**src/rtl/merge_engine.sv**
```systemverilog
`timescale 1ns/1ps
// merge_engine
// Move/merge stage of the 2048 datapath. A direction pulse captures the 4x4
// board of 4-bit cells. The engine then slides and merges one line per clock
// toward the chosen edge. Finally it publishes the new board, a moved flag and
// the score increment.
//
// Ports
//   clk        system clock, rising edge
//   rst        asynchronous active-high reset
//   up/down/left/right
//              direction request pulses (priority up > down > left > right)
//   board_in   current board, cell p = 4*row+col at bits [4p+3:4p]
//   board_out  result board (registered, held until the next move finishes)
//   moved      result board differs from the captured board
//   score_inc  sum of 2^(merged value) over all merges of the move
//   busy       a move is in progress; direction inputs are ignored
//   done       one-cycle pulse when results are valid and moved = 1
module merge_engine (
   input  logic        clk,
   input  logic        rst,
   input  logic        up,
   input  logic        down,
   input  logic        left,
   input  logic        right,
   input  logic [63:0] board_in,
   output logic [63:0] board_out,
   output logic        moved,
   output logic [19:0] score_inc,
   output logic        busy,
   output logic        done
);

   typedef enum logic [1:0] {S_IDLE, S_LINE, S_FIN} state_t;
   typedef enum logic [1:0] {D_UP, D_DOWN, D_LEFT, D_RIGHT} dir_t;

   state_t      state;
   dir_t        dir;
   logic [1:0]  k;
   logic [63:0] work;
   logic [63:0] orig;
   logic [19:0] acc;

   logic [15:0] line_cur;
   logic [15:0] line_new;
   logic [19:0] line_score;
   logic [63:0] work_nxt;

   // Board cell index of position pos (in read order) of line ln.
   // For 2-bit values, ~pos equals 3-pos, giving the reversed read order.
   function automatic logic [3:0] cell_idx(input dir_t d, input logic [1:0] ln,
                                           input logic [1:0] pos);
      logic [1:0] r;
      logic [1:0] c;
      case (d)
         D_LEFT:  begin r = ln;   c = pos;  end
         D_RIGHT: begin r = ln;   c = ~pos; end
         D_UP:    begin r = pos;  c = ln;   end
         default: begin r = ~pos; c = ln;   end
      endcase
      return {r, c};
   endfunction

   // Slide/merge one line given in read order (position 0 in bits [3:0]).
   // Returns {score[19:0], line[15:0]}. Value 15 saturates and never merges.
   function automatic logic [35:0] slide_line(input logic [15:0] ln);
      logic [3:0]  c [5];
      logic [3:0]  m [4];
      logic [19:0] sc;
      logic        skip;
      logic [2:0]  n;
      logic [15:0] res;
      for (int i = 0; i < 5; i++) c[i] = 4'd0;
      for (int i = 0; i < 4; i++) m[i] = 4'd0;
      sc   = '0;
      skip = 1'b0;
      n    = 3'd0;
      res  = '0;
      // Compact nonzero cells to the front, order preserved.
      for (int i = 0; i < 4; i++) begin
         if (ln[4*i +: 4] != 4'd0) begin
            c[n] = ln[4*i +: 4];
            n    = n + 3'd1;
         end
      end
      // Merge adjacent equal pairs front to back. A merged result is skipped
      // over together with its partner, so it cannot merge again. c[4] is
      // always zero, so the last cell never pairs past the end.
      n = 3'd0;
      for (int i = 0; i < 4; i++) begin
         if (skip) begin
            skip = 1'b0;
         end else if (c[i] != 4'd0) begin
            if (c[i] == c[i+1] && c[i] != 4'hF) begin
               m[n[1:0]] = c[i] + 4'd1;
               sc        = sc + (20'd1 << (c[i] + 4'd1));
               skip      = 1'b1;
            end else begin
               m[n[1:0]] = c[i];
            end
            n = n + 3'd1;
         end
      end
      for (int i = 0; i < 4; i++) res[4*i +: 4] = m[i];
      return {sc, res};
   endfunction

   // Gather line k of the working board, process it, scatter it back.
   always_comb begin
      line_cur   = '0;
      line_new   = '0;
      line_score = '0;
      work_nxt   = work;
      for (int i = 0; i < 4; i++)
         line_cur[4*i +: 4] = work[{cell_idx(dir, k, 2'(i)), 2'b00} +: 4];
      {line_score, line_new} = slide_line(line_cur);
      for (int i = 0; i < 4; i++)
         work_nxt[{cell_idx(dir, k, 2'(i)), 2'b00} +: 4] = line_new[4*i +: 4];
   end

   always_ff @(posedge clk or posedge rst) begin
      if (rst) begin
         state     <= S_IDLE;
         dir       <= D_UP;
         k         <= 2'd0;
         work      <= '0;
         orig      <= '0;
         acc       <= '0;
         board_out <= '0;
         moved     <= 1'b0;
         score_inc <= '0;
         busy      <= 1'b0;
         done      <= 1'b0;
      end else begin
         done <= 1'b0;
         case (state)
            // Capture stage: accept a press only when idle.
            S_IDLE: begin
               if (up | down | left | right) begin
                  work  <= board_in;
                  orig  <= board_in;
                  dir   <= up ? D_UP : down ? D_DOWN : left ? D_LEFT : D_RIGHT;
                  acc   <= '0;
                  k     <= 2'd0;
                  busy  <= 1'b1;
                  state <= S_LINE;
               end
            end
            // Line stage: one line per clock, k = 0..3.
            S_LINE: begin
               work <= work_nxt;
               acc  <= acc + line_score;
               k    <= k + 2'd1;
               if (k == 2'd3) state <= S_FIN;
            end
            // Publish stage.
            S_FIN: begin
               board_out <= work;
               score_inc <= acc;
               moved     <= (work != orig);
               done      <= (work != orig);
               busy      <= 1'b0;
               state     <= S_IDLE;
            end
            default: state <= S_IDLE;
         endcase
      end
   end

endmodule

```
**config.mk**
```make
export PLATFORM = asap7
export DESIGN_NAME = merge_engine
export DESIGN_NICKNAME = d
export VERILOG_FILES = /design/src/rtl/merge_engine.sv
export SDC_FILE = /design/constraint.sdc
export NUM_CORES = 1
export LEC_CHECK = 0
export BUFFER_PORTS_ARGS = -buffer_cell BUFx3_ASAP7_75t_R
export CAP_MARGIN = 20
export CORE_MARGIN = 3
export CORE_UTILIZATION = 60
export CORNER = TC
export CTS_CLUSTER_DIAMETER = 30
export DETAILED_ROUTE_END_ITERATION = 8
export PLACE_DENSITY = 0.86
export SYNTH_ARGS = -nofsm -noshare
export SYNTH_HDL_FRONTEND = slang
export SYNTH_SLANG_ARGS = --single-unit
```
**constraint.sdc**
```tcl
# times in ps, capacitances in fF
create_clock -name clk -period 1470 [get_ports clk]
set_clock_uncertainty 10 [all_clocks]
set_input_delay 294 -clock clk [delete_from_list [all_inputs] [get_ports clk]]
set_output_delay 294 -clock clk [all_outputs]
set_load 3 [all_outputs]
```
==> metrics.cfg, run 1 <==
[synth]
synth.cell_area_um2=299
ys_seq_area_share_pct=30.5
yosysUniqueCellTypes=59
ys_ff_latch=241
yosys_warnings=1
avgSynthCellArea_um2=0.131
syn_inst=2292

[timing]
hold_violations=0
relSlewSlack_pct=12.5
rsz0062_at_grt=false
fmaxAchievable_mhz=741
slew_viol_final=0
tns_ps=0
min_period_ps=1349
final.period_utilization_pct=91.8
fin_ws_ps=121
setup_violations=0
worstMarginPinSlew_ps=280
hold_ws_ps=47.6

[floorplanning]
ios=157
rows=81
core_um2=488
fp.dieH_um=28.3
die_width_um=28.3
initial_utilization_pct=61.4
die_area_um2=803

[flow_run]
max_cap_viol_count=0

[route]
drc=0
drtPass1Iterations=8
via_per_inst=9.58
m3WireLength_um=4330
final_antenna_net_count=0
wl_per_cell_um=3.54
m2_length_um=2390
dr_wl_m4_um=2020
wl_um=9620
drt_iter0_drc=1178
route.vias.total=26067

[placed_design]
dp_hpwl_um=7250
place_congestion=0.771
io_buffers=156
dp_slack_ps=167
dp.cells=2696

[critical_path]
crit_path_start_kind=flop
critical_path.max_fanout=64
cpMostUsedCell=AO211x2
critPathRequiredTime_ps=1526
cpPeakStageDelay_ps=80
worstSetupEndpointType=flop
arrival_ps=1405
cp_slowest_cell=BUFx3
setup.worst_path.class=reg -> reg

[clock_network]
clockBufferDepth=3
cts_tree=built
post-cts-setup-buffers=0
h-tree-depth=1
cts-root-buf=BUFx8
path_clk_slew_ps=22
hold_buffers=0
cts.sinks=241
cts.repair.resized=0
clk_latency_ps=92
cts_buffers=15

[grt]
use_m4_pct=7.17
busiest_layer=M2
grt_pass1_wl_um=13700
grt_use_total_pct=13.6
gr-total-overflow=0
use_m2_pct=27.1
grt_max_degree=73
grt_pass1_vias=22403
m3_usage_pct=26.6

[final_layout]
final_cells=2722
area_delta_synth_final_pct=7.47
seq_area_um2=91.4
final.fill_count=2530
final_cell_mix=OA21x2, DFFASRHQNx1, TIEHIx1
drive_above_1_share_pct=34.5
final_common_cell=OA21x2
diodes=0
multiInputGateArea_um2=184
nets=2623

[run_status]
status=finished, final reports clean

[worst_hold_path]
hold_class=reg -> reg

==> cells by family after synthesis <==
kind of cell	count (synthesis)	synth area share [%]
simple gates	716	22.2
other cells	1	0.0146
xor+xnor	84	4.52
buf+inv	369	7.90
compound gates	872	34.4
flops	241	30.5
fa+ha+maj	9	0.443
==> critical path: cells and delay by family (launching register included) <==
kind            cells  cell delay (ps)
fa+ha+maj           2               98
xor+xnor            3              143
flops               1               79
compound gates     13              472
buf+inv             1               80
simple gates        9              405
==> cell usage after synthesis (all sizes together) <==
| cell | count | area [um^2] |
|---|---|---|
| AO22 | 28 | 3.70 |
| NOR2 | 58 | 5.13 |
| DFFASRHQN | 241 | 91.4 |
| OR3 | 123 | 10.8 |
| OR2 | 74 | 6.56 |
| AND4 | 23 | 2.36 |
| NAND3 | 12 | 2.19 |
| AND2 | 125 | 11.1 |
| OA33 | 1 | 0.146 |
| BUF | 178 | 15.2 |
| AO33 | 3 | 0.437 |
| OA211 | 55 | 6.42 |
| OAI21 | 30 | 3.50 |
| AO211 | 13 | 3.03 |
| AND5 | 4 | 0.467 |
| TIEHI | 1 | 0.0437 |
| INV | 191 | 8.44 |
| OR4 | 34 | 3.48 |
| AOI22 | 25 | 3.65 |
| AND3 | 98 | 8.60 |
| AOI21 | 25 | 2.92 |
| NAND2 | 151 | 13.3 |
| AO222 | 6 | 1.05 |
| MAJ | 7 | 0.919 |
| AO32 | 55 | 6.42 |
| FA | 2 | 0.408 |
| OA222 | 1 | 0.175 |
| OA31 | 7 | 1.53 |
| XOR2 | 51 | 8.18 |
| OR5 | 7 | 0.816 |
| AO31 | 9 | 2.10 |
| AOI221 | 11 | 2.25 |
| OA22 | 13 | 1.90 |
| AO221 | 113 | 16.5 |
| AOI211 | 14 | 2.45 |
| OA21 | 257 | 26.2 |
| AO21 | 197 | 17.3 |
| OA221 | 1 | 0.233 |
| XNOR2 | 33 | 5.35 |
| NOR3 | 7 | 1.52 |
| OAI22 | 8 | 1.17 |
==> metal layers <==
layer,vias up,part of all wire [%]
M6,14,0.38
M5,52,8.4
M7,-,0.30
M2,13319,25
M4,699,21
M3,3376,45
M1,8607,-
==> registers in the layout (all words and copies together) (netlist names) <==
name	flops
busy	1
state	2
score_inc	20
k	2
work	64
done	1
acc	20
moved	1
orig	64
dir	2
board_out	64
==> final cells by class <==
type / instances / area share, %
Multi-Input combinational cell: 1681 / 57.3
Tap cell: 162 / 1.47
Inverter: 191 / 2.65
Tie cell: 241 / 3.28
Clock inverter: 4 / 0.190
Clock buffer: 22 / 1.76
Sequential cell: 241 / 28.4
Timing Repair Buffer: 180 / 4.97
==> per-stage QoR <==
step	instance area, um^2	util, %
after floorplan	310	-
after global placement	315	64.7
after detailed placement	315	64.7
after CTS	322	65.9
after global routing	322	65.9
final	322	65.9
==> path summary, 6_finish.rpt <==
| check | slack (ps) | depth (start not counted) | end | start |
|---|---|---|---|---|
| worst min-delay path | 48 | 1 | board_out[2]$_DFFE_PP0P_ | board_out[2]$_DFFE_PP0P_ |
| worst max register to register | 121 | 28 | acc[15]$_DFFE_PP0P_ | dir[0]$_DFFE_PP0P_ |
| max in group asynchronous | 1035 | 3 | work[46]$_DFFE_PP0P_ | rst |
| min in group asynchronous | 216 | 2 | board_out[2]$_DFFE_PP0P_ | rst |
| worst min register to register | 48 | 1 | board_out[2]$_DFFE_PP0P_ | board_out[2]$_DFFE_PP0P_ |
| worst max-delay path | 121 | 28 | acc[15]$_DFFE_PP0P_ | dir[0]$_DFFE_PP0P_ |
Power of run 1 is not shown: default switching activity piles up to over one toggle a cycle in this logic, so the estimate is an artifact.
==> inputs of run 2 (changes only) <==
- PLACE_DENSITY: 0.86 -> 0.81
==> run 2 against run 1 <==
Against the previous run: critical path depth is 1 higher; via count is 0.11% lower; highest routed layer is now M6; largest cell class unchanged; setup slack worse by 20 ps; core utilization is 0.11 points lower; wire length is 0.24% lower.
==> metrics.cfg, run 2 (same netlist as run 1, synthesis figures left out) <==
[run_status]
status=finished, final reports clean

[clock_network]
hold_buffers=0  ; unchanged
post-cts-setup-buffers=0  ; unchanged
cts-root-buf=BUFx8
clockBufferDepth=3  ; unchanged
cts_tree=built
path_clk_slew_ps=18  ; -4 ps
h-tree-depth=1  ; unchanged
clk_latency_ps=91  ; about the same
cts.sinks=241  ; unchanged
cts.repair.resized=0  ; unchanged
cts_buffers=15  ; unchanged

[grt]
grt_max_degree=100  ; +37%
grt_pass1_vias=22072  ; -1.5%
grt_pass1_wl_um=13600  ; -0.65%
gr-total-overflow=0  ; unchanged
grt_use_total_pct=13.6  ; -0.078 points

[worst_hold_path]
hold_class=reg -> reg

[critical_path]
cp.depth=29  ; +3.6%
reg2reg_slack_ps=100  ; -20 ps
cpPeakStageDelay_ps=119  ; +40 ps
arrival_ps=1429  ; +24 ps
worstReg2RegEnd=acc[15]$_DFFE_PP0P_
crit_path_start_kind=flop
r2r-start=dir[1]$_DFFE_PP0P_
critical_path.max_fanout=61  ; -4.7%
critPathTopFamily=compound AO/OA/AOI/OAI gates
setup.worst_path.class=reg -> reg
critPathRequiredTime_ps=1529  ; +3 ps
worstSetupEndpointType=flop
cp_slowest_cell=DFFASRHQNx1
worst-path-buf-inv=1  ; unchanged
reg2reg_depth=29  ; +3.6%
startpoint=dir[1]$_DFFE_PP0P_
endpoint=acc[15]$_DFFE_PP0P_

[placed_design]
io_buffers=156  ; unchanged
place_congestion=0.727  ; -5.7%
dp.cells=2694  ; -0.074%
dp_hpwl_um=7250  ; about the same

[timing]
final.period_utilization_pct=93.2  ; +1.4 points
fmaxAchievable_mhz=730  ; -1.5%
slew_viol_final=0  ; unchanged
worstMarginPinSlew_ps=298  ; +17.7 ps
hold_violations=0  ; unchanged
min_period_ps=1370  ; +20.5 ps
relSlewSlack_pct=7.00  ; -5.5 points
rsz0062_at_grt=false
tns_ps=0  ; unchanged
hold_ws_ps=49.6  ; +2.04 ps
setup_violations=0  ; unchanged

[route]
drt_iter0_drc=1148  ; -2.5%
via_per_inst=9.57  ; about the same
drc=0  ; unchanged
wl_um=9600  ; -0.24%
final_antenna_net_count=0  ; unchanged
drtPass1Iterations=4  ; -4
route.vias.total=26039  ; -0.11%
wl_per_cell_um=3.53  ; -0.17%

[final_layout]
utilization_pct=65.8  ; -0.11 points
final.fill_count=2604  ; +2.9%
final_cells=2720  ; -0.073%
final_common_cell=OA21x2
drive_above_1_share_pct=34.4  ; -0.051 points
diodes=0  ; unchanged
area_delta_synth_final_pct=7.28
final_cell_mix=OA21x2, DFFASRHQNx1, TIEHIx1
top_regs=board_out: 64 flops, orig: 64 flops, work: 64 flops
nets=2621  ; -0.076%

[floorplanning]
die_area_um2=803  ; unchanged
rows=81  ; unchanged
fp.dieH_um=28.3  ; unchanged
initial_utilization_pct=61.4  ; unchanged
ios=157  ; unchanged
core_um2=488  ; unchanged
die_width_um=28.3  ; unchanged

[flow_run]
max_cap_viol_count=0  ; unchanged

## run 2: metrics by stage
stage	instance area, um^2	setup slack [ps]
5_1_grt	321	79.3
3_5_place_dp	315	147
3_3_place_gp	315	167
4_1_cts	321	139
6_report	321	100
2_1_floorplan	310	374
## run 2: worst min-delay path by stage
stage	end	from	cells past startpoint	slack [ps]
6_report	board_out[0]$_DFFE_PP0P_	board_out[0]$_DFFE_PP0P_	1	50
4_1_cts	board_out[0]$_DFFE_PP0P_	board_out[0]$_DFFE_PP0P_	1	49
3_3_place_gp	board_out[0]$_DFFE_PP0P_	board_out[0]$_DFFE_PP0P_	1	49
2_1_floorplan	board_out[0]$_DFFE_PP0P_	board_out[0]$_DFFE_PP0P_	1	46
5_1_grt	board_out[0]$_DFFE_PP0P_	board_out[0]$_DFFE_PP0P_	1	51
3_5_place_dp	board_out[0]$_DFFE_PP0P_	board_out[0]$_DFFE_PP0P_	1	50
## run 2: layout make-up
| cell class | count | area (um^2) | share of cell area (%) |
|---|---|---|---|
| clock buffers | 20 | 5.07 | 1.58 |
| clock inverters | 6 | 0.816 | 0.254 |
| inverters | 191 | 8.51 | 2.65 |
| multi-input cells | 1681 | 184 | 57.4 |
| flip-flops and latches | 241 | 91.4 | 28.5 |
| well taps | 162 | 4.72 | 1.47 |
| tie cells | 241 | 10.5 | 3.28 |
| repair buffers | 178 | 15.8 | 4.92 |
## run 2: routing by layer
metal | share of wire, % | GRT usage, % | wire (um) | vias up
M7 | 0 | 0 | 0 | -
M6 | 0.52 | 0.240 | 50 | 0
M5 | 6.8 | 4.90 | 649 | 51
M4 | 21 | 7.57 | 2060 | 561
M3 | 44 | 25.8 | 4260 | 3339
M2 | 27 | 28.4 | 2590 | 13485
M1 | - | - | - | 8603
Power of run 2 is left out for the same reason.
